==> src/rtl/spi_frame_fifo.sv <==
// SPI frame receiver: deserializes fixed-length MSB-first frames from a
// clk-synchronous SPI bus and queues them in a first-word-fall-through FIFO.
module spi_frame_fifo #(
    parameter int unsigned NBYTES      = 3,
    parameter int unsigned DEPTH       = 4,
    parameter int unsigned SAMPLE_RISE = 1
) (
    input  logic                          clk,
    input  logic                          resetB,
    input  logic                          cs,
    input  logic                          sck,
    input  logic                          sdi,
    input  logic                          frame_ready,
    input  logic                          ovf_clr,
    output logic                          frame_valid,
    output logic [8*NBYTES-1:0]           frame_data,
    output logic [$clog2(DEPTH+1)-1:0]    level,
    output logic                          overflow,
    output logic                          frame_err
);

    localparam int unsigned FW = 8 * NBYTES;
    localparam int unsigned CW = $clog2(FW + 1);
    localparam int unsigned PW = $clog2(DEPTH);
    localparam int unsigned LW = $clog2(DEPTH + 1);

    logic          sck_q, sck_d;
    logic          cs_q, cs_d;
    logic [CW-1:0] cnt_q, cnt_d;
    logic [FW-1:0] sr_q, sr_d;
    logic [FW-1:0] mem_q [DEPTH];
    logic [FW-1:0] mem_d [DEPTH];
    logic [PW-1:0] wr_ptr_q, wr_ptr_d;
    logic [PW-1:0] rd_ptr_q, rd_ptr_d;
    logic [LW-1:0] level_q, level_d;
    logic          frame_valid_q, frame_valid_d;
    logic [FW-1:0] frame_data_q, frame_data_d;
    logic          overflow_q, overflow_d;
    logic          frame_err_q, frame_err_d;

    logic          sample_edge_c;
    logic          push_c;
    logic [FW-1:0] frame_c;
    logic          pop_c;
    logic          full_c;
    logic          accept_c;
    logic          drop_c;

    // Bit capture: edge detect, shift register, bit counter, frame completion.
    always_comb begin
        sck_d       = sck;
        cs_d        = cs;
        cnt_d       = cnt_q;
        sr_d        = sr_q;
        push_c      = 1'b0;
        frame_err_d = 1'b0;
        frame_c     = {sr_q[FW-2:0], sdi};
        sample_edge_c = (SAMPLE_RISE != 0) ? (sck & ~sck_q) : (~sck & sck_q);

        if (!cs) begin
            cnt_d = '0;
            if (cs_q && (cnt_q != '0)) begin
                frame_err_d = 1'b1;
            end
        end else if (sample_edge_c) begin
            sr_d = frame_c;
            if (cnt_q == CW'(FW - 1)) begin
                cnt_d  = '0;
                push_c = 1'b1;
            end else begin
                cnt_d = cnt_q + CW'(1);
            end
        end
    end

    // FIFO bookkeeping; head frame and valid are recomputed from next state.
    always_comb begin
        mem_d      = mem_q;
        wr_ptr_d   = wr_ptr_q;
        rd_ptr_d   = rd_ptr_q;
        overflow_d = overflow_q;

        pop_c    = frame_valid_q & frame_ready;
        full_c   = (level_q == LW'(DEPTH));
        accept_c = push_c & (~full_c | pop_c);
        drop_c   = push_c & full_c & ~pop_c;

        if (accept_c) begin
            mem_d[wr_ptr_q] = frame_c;
            wr_ptr_d        = wr_ptr_q + PW'(1);
        end
        if (pop_c) begin
            rd_ptr_d = rd_ptr_q + PW'(1);
        end
        level_d = level_q + LW'(accept_c) - LW'(pop_c);

        if (drop_c) begin
            overflow_d = 1'b1;
        end else if (ovf_clr) begin
            overflow_d = 1'b0;
        end

        frame_valid_d = (level_d != '0);
        frame_data_d  = mem_d[rd_ptr_d];
    end

    // State registers.
    always_ff @(posedge clk or negedge resetB) begin
        if (!resetB) begin
            sck_q         <= 1'b0;
            cs_q          <= 1'b0;
            cnt_q         <= '0;
            sr_q          <= '0;
            for (int i = 0; i < DEPTH; i++) begin
                mem_q[i] <= '0;
            end
            wr_ptr_q      <= '0;
            rd_ptr_q      <= '0;
            level_q       <= '0;
            frame_valid_q <= 1'b0;
            frame_data_q  <= '0;
            overflow_q    <= 1'b0;
            frame_err_q   <= 1'b0;
        end else begin
            sck_q         <= sck_d;
            cs_q          <= cs_d;
            cnt_q         <= cnt_d;
            sr_q          <= sr_d;
            mem_q         <= mem_d;
            wr_ptr_q      <= wr_ptr_d;
            rd_ptr_q      <= rd_ptr_d;
            level_q       <= level_d;
            frame_valid_q <= frame_valid_d;
            frame_data_q  <= frame_data_d;
            overflow_q    <= overflow_d;
            frame_err_q   <= frame_err_d;
        end
    end

    assign frame_valid = frame_valid_q;
    assign frame_data  = frame_data_q;
    assign level       = level_q;
    assign overflow    = overflow_q;
    assign frame_err   = frame_err_q;

endmodule
==> config.mk <==
export PLATFORM = ihp-sg13g2
export DESIGN_NAME = spi_frame_fifo
export DESIGN_NICKNAME = d
export VERILOG_FILES = /design/src/rtl/spi_frame_fifo.sv
export SDC_FILE = /design/constraint.sdc
export NUM_CORES = 1
export LEC_CHECK = 0
export ABC_AREA = 1
export BUFFER_PORTS_ARGS = -buffer_cell sg13g2_buf_2
export CAP_MARGIN = 40
export CORE_UTILIZATION = 50
export DETAILED_ROUTE_END_ITERATION = 12
export HOLD_SLACK_MARGIN = 0.03
export PLACE_DENSITY = 0.7
export SETUP_SLACK_MARGIN = 0.3
export SLEW_MARGIN = 5
export SYNTH_ARGS = -nofsm -noshare
export SYNTH_HDL_FRONTEND = slang
export SYNTH_SLANG_ARGS = --single-unit
==> constraint.sdc <==
create_clock -name clk -period 1.6 [get_ports clk]
set_input_delay 0 -clock clk [delete_from_list [all_inputs] [get_ports clk]]
set_output_delay 0 -clock clk [all_outputs]
set_load 0.02 [all_outputs]
==> results of run 1 <==
[cell usage in the layout (no fill, tap or decap), drive strengths merged]
cell and instances:
a21oi 29, buf 265, dfrbpq 160, dlygate4sd3 6, inv 67, nand2 263
nand2b 26, nand3 197, nand4 1, nor2 8, nor2b 2, nor3 5
o21ai 26, xnor2 9
[layout make-up]
type                       instances  area (µm²)  share of cell area
sequential                       160        7840               0.460
multi-input combinational        566        4900               0.288
timing repair buffer             222        2430               0.143
clock buffer                      49        1500              0.0882
inverter                          67         370              0.0217
[worst max-delay path: stages, from the launching register on]
cell      delay [ps]
dfrbpq_2         190
nand2_2           60
nor2b_2           70
nand3_1          120
nor3_2           140
buf_8            110
nand2_2           60
buf_1            100
buf_8             90
nand2_1           70
nand3_1          120
nand3_1           90
nand2_2           70
[state kept, by name, indices dropped and copies added (netlist names)]
name,cells
sr_q,23
mem_q,96
frame_data,24
rd_ptr_q,2
frame_err,1
level,3
cs_q,1
cnt_q,5
sck_q,1
wr_ptr_q,2
frame_valid,1
overflow,1
[power breakdown]
group	total (mW)	switching, mW	internal [mW]
clock	4.28	1.32	2.96
combinational	2.54	1.54	1.00
sequential	6.20	0.164	6.03
total	13.0	3.02	10.0
[per-stage QoR]
stage           util  instance area (µm²)
2_1_floorplan      -                13300
3_3_place_gp   0.551                14200
3_5_place_dp   0.551                14200
4_1_cts        0.633                16400
5_1_grt        0.660                17000
6_report       0.660                17000
[what timing repair did]
action	4_1_cts	5_1_grt
pin swaps	18	18
setup endpoints to repair	97	106
gates resized for setup	54	76
hold endpoints to repair	21	0
setup buffers	37	23
hold buffers	6	0
[metal layers]
layer	part of all wire	track usage	vias up
Metal1	-	-	3308
Metal2	0.53	0.224	2834
Metal3	0.43	0.138	162
Metal4	0.038	0.00113	0
Metal5	0	0	-
[cell families after synthesis]
kind of cell,synth area share
compound gates,0.0375
xor+xnor,0.00982
buf+inv,0.0567
flops,0.589
simple gates,0.307
[worst paths after layout]
path | startpoint | endpoint | slack [ps] | depth (start not counted)
max | cnt_q[0] | frame_data[1] | 190 | 12
min | cs | cs_q | 120 | 2
max reg2reg | cnt_q[0] | frame_data[1] | 190 | 12
min reg2reg | cs_q | frame_err | 280 | 2
max in group asynchronous | resetB | mem_q[8] | 720 | 5
min in group asynchronous | resetB | cnt_q[0] | 270 | 2
==> flow_summary_export.csv, run 1 <==
group,metric,value,unit
run_status,status,"finished, violations left",
run_status,violations,"fanout limit",
route,via_count,6304,
timing,fmax,709,MHz
power_and_ir_drop,ir_worst_vdd,36.6,mV
die,start_util,0.515,
timing,whs,116,ps
timing,finalHoldViolations,0,
critical_path,crit_path_max_fanout,8,
logic_synthesis,synthTopCellsByArea,"dfrbpq_1, nand2_1, nand3_1, inv_1, buf_1",
finish,diodes,0,
timing,drv_fanout,1,
route,wl_per_cell,24.2,µm
grt,antenna_found_initial,0,
route,dr.pass1.iters,4,
die,tapCellCount,0,
logic_synthesis,synthFlopType,"dfrbpq_1",
grt,grt_usage,0.0885,
die,ios,37,
route,wl_metal3,11100,µm
logic_synthesis,synth_commonest_cells,"nand2_1, nand3_1, dfrbpq_1",
clock_network,clock-sinks,160,
finish,fillers,1219,
route,drtAntennaViolNets,0,
grt,grt_pass1_vias,6405,
timing,clock_skew,6.81,ps
place,hpwl,17200,µm
grt,grt_pass1_wl,40500,µm
clock_network,cts_made_buffers,49,
timing,grt_setup_unrepaired,"yes",
clock_network,path_clk_slew,30,ps
place,place_ws,46.2,ps
clock_network,htreeDepth,5,
timing,period_share,0.881,
logic_synthesis,synth_seq_cells,160,
critical_path,arrival,1660,ps
logic_synthesis,synth_top_area_share,0.589,
place,dp_cells,949,
worst_hold_path,hold_path.class,"in -> reg",
die,dieWidth,198,µm
grt,grt_overflow_total,0,
power_and_ir_drop,pwr_density_cell,764,nW/µm²
finish,drive_gt1_frac,0.193,
route,drtIter0Drc,350,
critical_path,critPathRequiredTime,1850,ps
finish,area_growth_syn_to_layout,28.1,%
die,core,25800,µm²
logic_synthesis,synth_cells,843,
logic_synthesis,synth.most_common_cell,"nand2_1",
place,port_buffers,36,
logic_synthesis,ys_seq_area_frac,0.589,
die,die-area,39300,µm²
logic_synthesis,syn_area_per_cell,15.8,µm²
power_and_ir_drop,p_leak,683,nW
critical_path,critPathKind,"reg -> reg",
die,die_h,198,µm
clock_network,clockBufferDepth,3,
logic_synthesis,syn-num-nets,850,
finish,instances_no_fill,1064,
timing,setup_violations,0,
finish,nNetsFinal,1073,
timing,slew_violations,0,
critical_path,cp-end-kind,"flip-flop",
timing,fin_tns_setup,0,ps
critical_path,startpoint_type,"flip-flop",
job,cap_violations,0,
logic_synthesis,ys_warn_count,1,
timing,relSlewSlack,0.911,
timing,min_period,1410,ps
grt,grt_max_degree,17,
route,drc,0,
route,metal4_length,986,µm
timing,max_slew.worst_pin.slew,224,ps
route,wirelength,25800,µm
power_and_ir_drop,finalPower,13.0,mW
logic_synthesis,syn-cell-area,13300,µm²
clock_network,clock_latency,370,ps
clock_network,root_buffer,"buf_8",
place,gp_congestion,0.473,
route,vias_per_cell,5.92,
logic_synthesis,synth_area_leader_cell,"dfrbpq_1",
clock_network,cts_tree,"built",
logic_synthesis,ys_types,18,
route,wl_metal2,13700,µm
timing,setup_ws,190,ps
die,rows,42,
No activity file was read; power rests on OpenSTA's default activity.
==> run 2: changes to the inputs <==
--- a/config.mk
+++ b/config.mk
@@ -8,10 +8,10 @@
 export ABC_AREA = 1
 export BUFFER_PORTS_ARGS = -buffer_cell sg13g2_buf_2
 export CAP_MARGIN = 40
-export CORE_UTILIZATION = 50
+export CORE_UTILIZATION = 60
 export DETAILED_ROUTE_END_ITERATION = 12
 export HOLD_SLACK_MARGIN = 0.03
-export PLACE_DENSITY = 0.7
+export PLACE_DENSITY = 0.82
 export SETUP_SLACK_MARGIN = 0.3
 export SLEW_MARGIN = 5
 export SYNTH_ARGS = -nofsm -noshare
==> flow_summary_export.csv, run 2 (same netlist as run 1, synthesis figures left out) <==
group,metric,value,unit
die,core,21900,µm²
route,drtAntennaViolNets,0,
timing,max_slew.worst_pin.slew,283,ps
timing,finalHoldViolations,0,
power_and_ir_drop,pwr_density_cell,743,nW/µm²
finish,postLayoutCellArea,18100,µm²
grt,antenna_found_initial,0,
route,wl_per_cell,33.0,µm
critical_path,crit_path_max_fanout,7,
route,via_count,7652,
grt,grt_pass1_vias,6581,
grt,grt_overflow_total,0,
clock_network,root_buffer,"buf_8",
critical_path,critPathRequiredTime,1850,ps
finish,diodes,0,
die,rows,39,
timing,drv_fanout,1,
timing,slew_violations,0,
critical_path,critPathMostFrequentCell,"nand2_2",
finish,top_register,"mem_q",
run_status,status,"finished, violations left",
die,die_h,184,µm
run_status,violations,"fanout limit",
clock_network,clock-sinks,160,
critical_path,cp_slowest_cell,"dfrbpq_1",
power_and_ir_drop,p_leak,432,nW
route,drc,0,
critical_path,slowest_delay,170,ps
route,dr.pass1.iters,5,
route,wirelength,36000,µm
worst_hold_path,hold_path.class,"in -> async",
finish,final_cell_mix,"nand3_1, dfrbpq_1, nand2_1, buf_1, nand2_2",
critical_path,cp_cell_sequence,"inv_2, nand2_2, nor2_2, buf_1, buf_2, nand2_2, nor2_2, nand2_2, inv_4, buf_16, buf_1, nand3_1, nand2_2, a21oi_1, nand2_1, nand2_1",
finish,largest_register_ffs,96,
clock_network,clockBufferDepth,3,
timing,min_period,1560,ps
die,die-area,33800,µm²
place,gp_congestion,0.479,
timing,fin_tns_setup,0,ps
critical_path,startpoint_type,"flip-flop",
route,drtIter0Drc,964,
grt,grt_pass1_wl,42500,µm
timing,period_share,0.976,
die,ios,37,
critical_path,cp-end-kind,"flip-flop",
grt,grt_max_degree,17,
power_and_ir_drop,finalPower,13.4,mW
job,cap_violations,0,
timing,relSlewSlack,0.887,
timing,clock_skew,7.22,ps
finish,nNetsFinal,1100,
timing,whs,42.2,ps
clock_network,cts_made_buffers,49,
power_and_ir_drop,ir_worst_vdd,22.3,mV
clock_network,cts_tree,"built",
die,start_util,0.609,
clock_network,htreeDepth,5,
clock_network,clock_latency,380,ps
place,placed_area,14100,µm²
finish,drive_gt1_frac,0.279,
place,port_buffers,36,
die,dieWidth,184,µm
critical_path,critPathKind,"reg -> reg",
finish,layout_commonest_cell,"nand3_1",
die,tapCellCount,0,
grt,grt_usage,0.108,
place,hpwl,16700,µm
timing,fmax,641,MHz
timing,grt_setup_unrepaired,"yes",
finish,area_growth_syn_to_layout,35.9,%
critical_path,arrival,1810,ps
timing,setup_violations,0,
route,vias_per_cell,7.01,
clock_network,path_clk_slew,30,ps
run 2: cell types whose count changed in the layout (fill, tap and decap cells not counted), moves of 6 or more:
cell and change:
buf_4 -6, buf_2 +6, buf_16 +14, nand2_1 -69
nand2_2 +69, a21oi_2 +12, a21oi_1 -12, buf_1 +12
run 2: final timing paths:
path,endpoint,cells after the start,from,slack (ps)
setup / recovery,frame_data[5],16,sck_q,40
hold / removal,mem_q[1],2,resetB,40
setup reg to reg,frame_data[5],16,sck_q,40
hold reg to reg,frame_err,2,cs_q,260
max in group asynchronous,mem_q[79],4,resetB,1030
min in group clk,sck_q,2,sck,110
run 2: worst max-delay path, delay by kind of cell (launching register included):
family	cells	cell delay [ps]
DFF	1	170
AOI/OAI and AO/OA	1	90
buffers and inverters	6	460
and+or+nand+nor	9	720
run 2: report_power, final:
group | internal, mW | total, mW | switching [mW]
Sequential | 6.03 | 6.22 | 0.194
Clock | 2.97 | 4.41 | 1.45
Combinational | 0.969 | 2.80 | 1.83
run 2: repair_timing:
item                                   CTS  global route
hold buffers                             7             0
endpoints found under the hold margin   18             0
resized for setup                       78           190
pin swaps                               31            45
setup buffers                           55            43
setup endpoints to repair              118           110
run 2: final cells by class:
cell class	count	area [µm²]
Clock buffer	49	1500
Fill cell	660	3780
Inverter	67	376
Multi-Input combinational cell	566	5230
Sequential cell	160	7840
Timing Repair Buffer	249	3140
run 2: through the flow:
| step | setup WS (ps) | util | std cells |
|---|---|---|---|
| finish | 38.9 | 0.827 | 1091 |
| global route | -66.3 | 0.827 | 1091 |
| CTS | 250 | 0.755 | 1048 |
| detailed placement | 49.7 | 0.644 | 937 |
| global placement | 131 | 0.644 | 937 |
| floorplan | 302 | - | 843 |
run 2: layer usage:
layer   part of all wire  GRT usage  vias up  wire length (µm)
Metal5            0.0029          0        -               104
Metal4              0.13    0.00400       13              4790
Metal3              0.37      0.156      669             13400
Metal2              0.49      0.287     3610             17700
Metal1                 -          -     3360                 -
==> run 3: changes to the inputs <==
--- a/config.mk
+++ b/config.mk
@@ -12,6 +12,7 @@
 export DETAILED_ROUTE_END_ITERATION = 12
 export HOLD_SLACK_MARGIN = 0.03
 export PLACE_DENSITY = 0.82
+export REMOVE_ABC_BUFFERS = 1
 export SETUP_SLACK_MARGIN = 0.3
 export SLEW_MARGIN = 5
 export SYNTH_ARGS = -nofsm -noshare
==> flow_summary_export.csv, run 3 (same netlist as run 1, synthesis figures left out) <==
group,metric,value,unit
die,tapCellCount,0,
finish,nNetsFinal,1122,
critical_path,slowest_delay,170,ps
clock_network,path_clk_slew,30,ps
clock_network,root_buffer,"buf_8",
timing,finalHoldViolations,0,
grt,grt_pass1_wl,42700,µm
critical_path,critical_path.top_delay_family,"simple AND/OR/NAND/NOR gates",
timing,fmax,641,MHz
route,via_count,7530,
route,drtIter0Drc,751,
grt,antenna_found_initial,0,
critical_path,cp_slowest_cell,"dfrbpq_1",
grt,use_metal4,0.00546,
route,wl_per_cell,29.9,µm
finish,area_growth_syn_to_layout,33.6,%
finish,diodes,0,
grt,grt_pass1_vias,6548,
die,ios,37,
grt,grt_overflow_total,0,
power_and_ir_drop,finalPower,13.2,mW
critical_path,crit_path_max_fanout,7,
timing,period_share,0.975,
grt,grt_max_degree,17,
grt,grt_usage,0.109,
die,dieWidth,184,µm
die,die-area,33800,µm²
power_and_ir_drop,swShare,0.243,
power_and_ir_drop,p_int,10.0,mW
critical_path,critPathRequiredTime,1850,ps
grt,busiest_layer,"Metal2",
clock_network,htreeDepth,5,
timing,grt_setup_unrepaired,"yes",
timing,slew_violations,0,
route,drtAntennaViolNets,0,
finish,top_register,"mem_q",
clock_network,clockBufferDepth,3,
run_status,status,"finished, violations left",
route,drc,0,
route,dr.pass1.iters,5,
die,start_util,0.609,
die,die_h,184,µm
timing,min_period,1560,ps
critical_path,cp_cell_sequence,"inv_2, nand2_2, nor2_2, nand3_1, buf_1, nor3_2, buf_8, nand2_2, buf_8, buf_16, nand2_1, nand3_1, nand2_1, nand2_1",
critical_path,cp-end-kind,"flip-flop",
die,rows,39,
job,cap_violations,0,
critical_path,critPathKind,"reg -> reg",
place,hpwl,17200,µm
route,vias_per_cell,6.77,
critical_path,critPathMostFrequentCell,"nand2_1",
finish,largest_register_ffs,96,
timing,drv_fanout,1,
critical_path,arrival,1810,ps
power_and_ir_drop,combPwrFrac,0.202,
grt,globalRoutemetal3Util,0.155,
power_and_ir_drop,p_switching,3.21,mW
critical_path,worst-path-buf-inv,5,
grt,gr-usage-metal2,0.292,
clock_network,cts_tree,"built",
critical_path,startpoint_type,"flip-flop",
finish,postLayoutCellArea,17800,µm²
die,core,21900,µm²
run_status,violations,"fanout limit",
power_and_ir_drop,clkPwrFrac,0.327,
timing,max_slew.worst_pin.slew,260,ps
place,gp_congestion,0.475,
finish,layout_commonest_cell,"nand3_1",
timing,setup_violations,0,
clock_network,clock_latency,370,ps
power_and_ir_drop,p_leak,439,nW
finish,drive_gt1_frac,0.243,
power_and_ir_drop,ir_worst_vdd,8.20,mV
clock_network,clock-sinks,160,
timing,fin_tns_setup,0,ps
place,port_buffers,36,
finish,final_cell_mix,"nand3_1, nand2_1, dfrbpq_1, buf_1, nand2_2",
worst_hold_path,hold_path.class,"in -> reg",
clock_network,cts_made_buffers,49,
power_and_ir_drop,pwr-share-seq,0.471,
place,placed_area,14200,µm²
power_and_ir_drop,pwr_density_cell,743,nW/µm²
timing,clock_skew,10.2,ps
route,wirelength,33300,µm
timing,relSlewSlack,0.896,
[run 3: changes by cell type in the layout (fill, tap and decap cells not counted), sizes merged]
cell  before  now
buf      291  313
[run 3: worst paths after layout]
| path | start | endpoint | slack (ps) | cells past startpoint |
|---|---|---|---|---|
| max | sck_q | frame_data[3] | 40 | 14 |
| min in group asynchronous | resetB | mem_q[77] | 250 | 2 |
| max reg2reg | sck_q | frame_data[3] | 40 | 14 |
| min reg2reg | cs_q | frame_err | 270 | 2 |
| max in group asynchronous | resetB | mem_q[49] | 760 | 4 |
| min | sck | sck_q | 110 | 2 |
[run 3: final cells by class]
| type | instances | area (µm²) |
|---|---|---|
| clock buffers | 49 | 1500 |
| fillers | 694 | 4080 |
| inverters | 67 | 377 |
| multi-input cells | 566 | 5080 |
| flip-flops and latches | 160 | 7840 |
| repair buffers | 271 | 2980 |
[run 3: through the flow]
step	instances	hold slack, ps	utilization	setup WS [ps]
6_report	1113	109	0.813	40.2
5_1_grt	1113	93.1	0.813	-51.1
4_1_cts	1072	69.9	0.763	210
3_5_place_dp	951	103	0.651	8.81
3_3_place_gp	951	101	0.651	80.7
2_1_floorplan	793	32.2	-	-2110
[run 3: repair_timing]
action / in CTS / in global routing
hold buffers: 8 / 0
setup buffers: 64 / 42
pin swaps: 17 / 36
endpoints found under the hold margin: 18 / 0
resized for setup: 71 / 147
cloned: 0 / 0
setup endpoints to repair: 115 / 140
[run 3: layer usage]
layer	vias to the layer above	part of all wire	wire length (µm)
Metal1	3403	-	-
Metal2	3540	0.50	16600
Metal3	559	0.38	12500
Metal4	28	0.12	4050
Metal5	-	0.0047	156
[run 3: power by group through the flow]
stage	clock, mW	sequential (mW)	combinational [mW]
2_1_floorplan	0	6.35	1.34
3_3_place_gp	0	6.22	2.34
3_5_place_dp	0	6.23	2.38
4_1_cts	4.26	6.20	2.45
5_1_grt	4.50	6.24	2.91
6_report	4.32	6.22	2.67
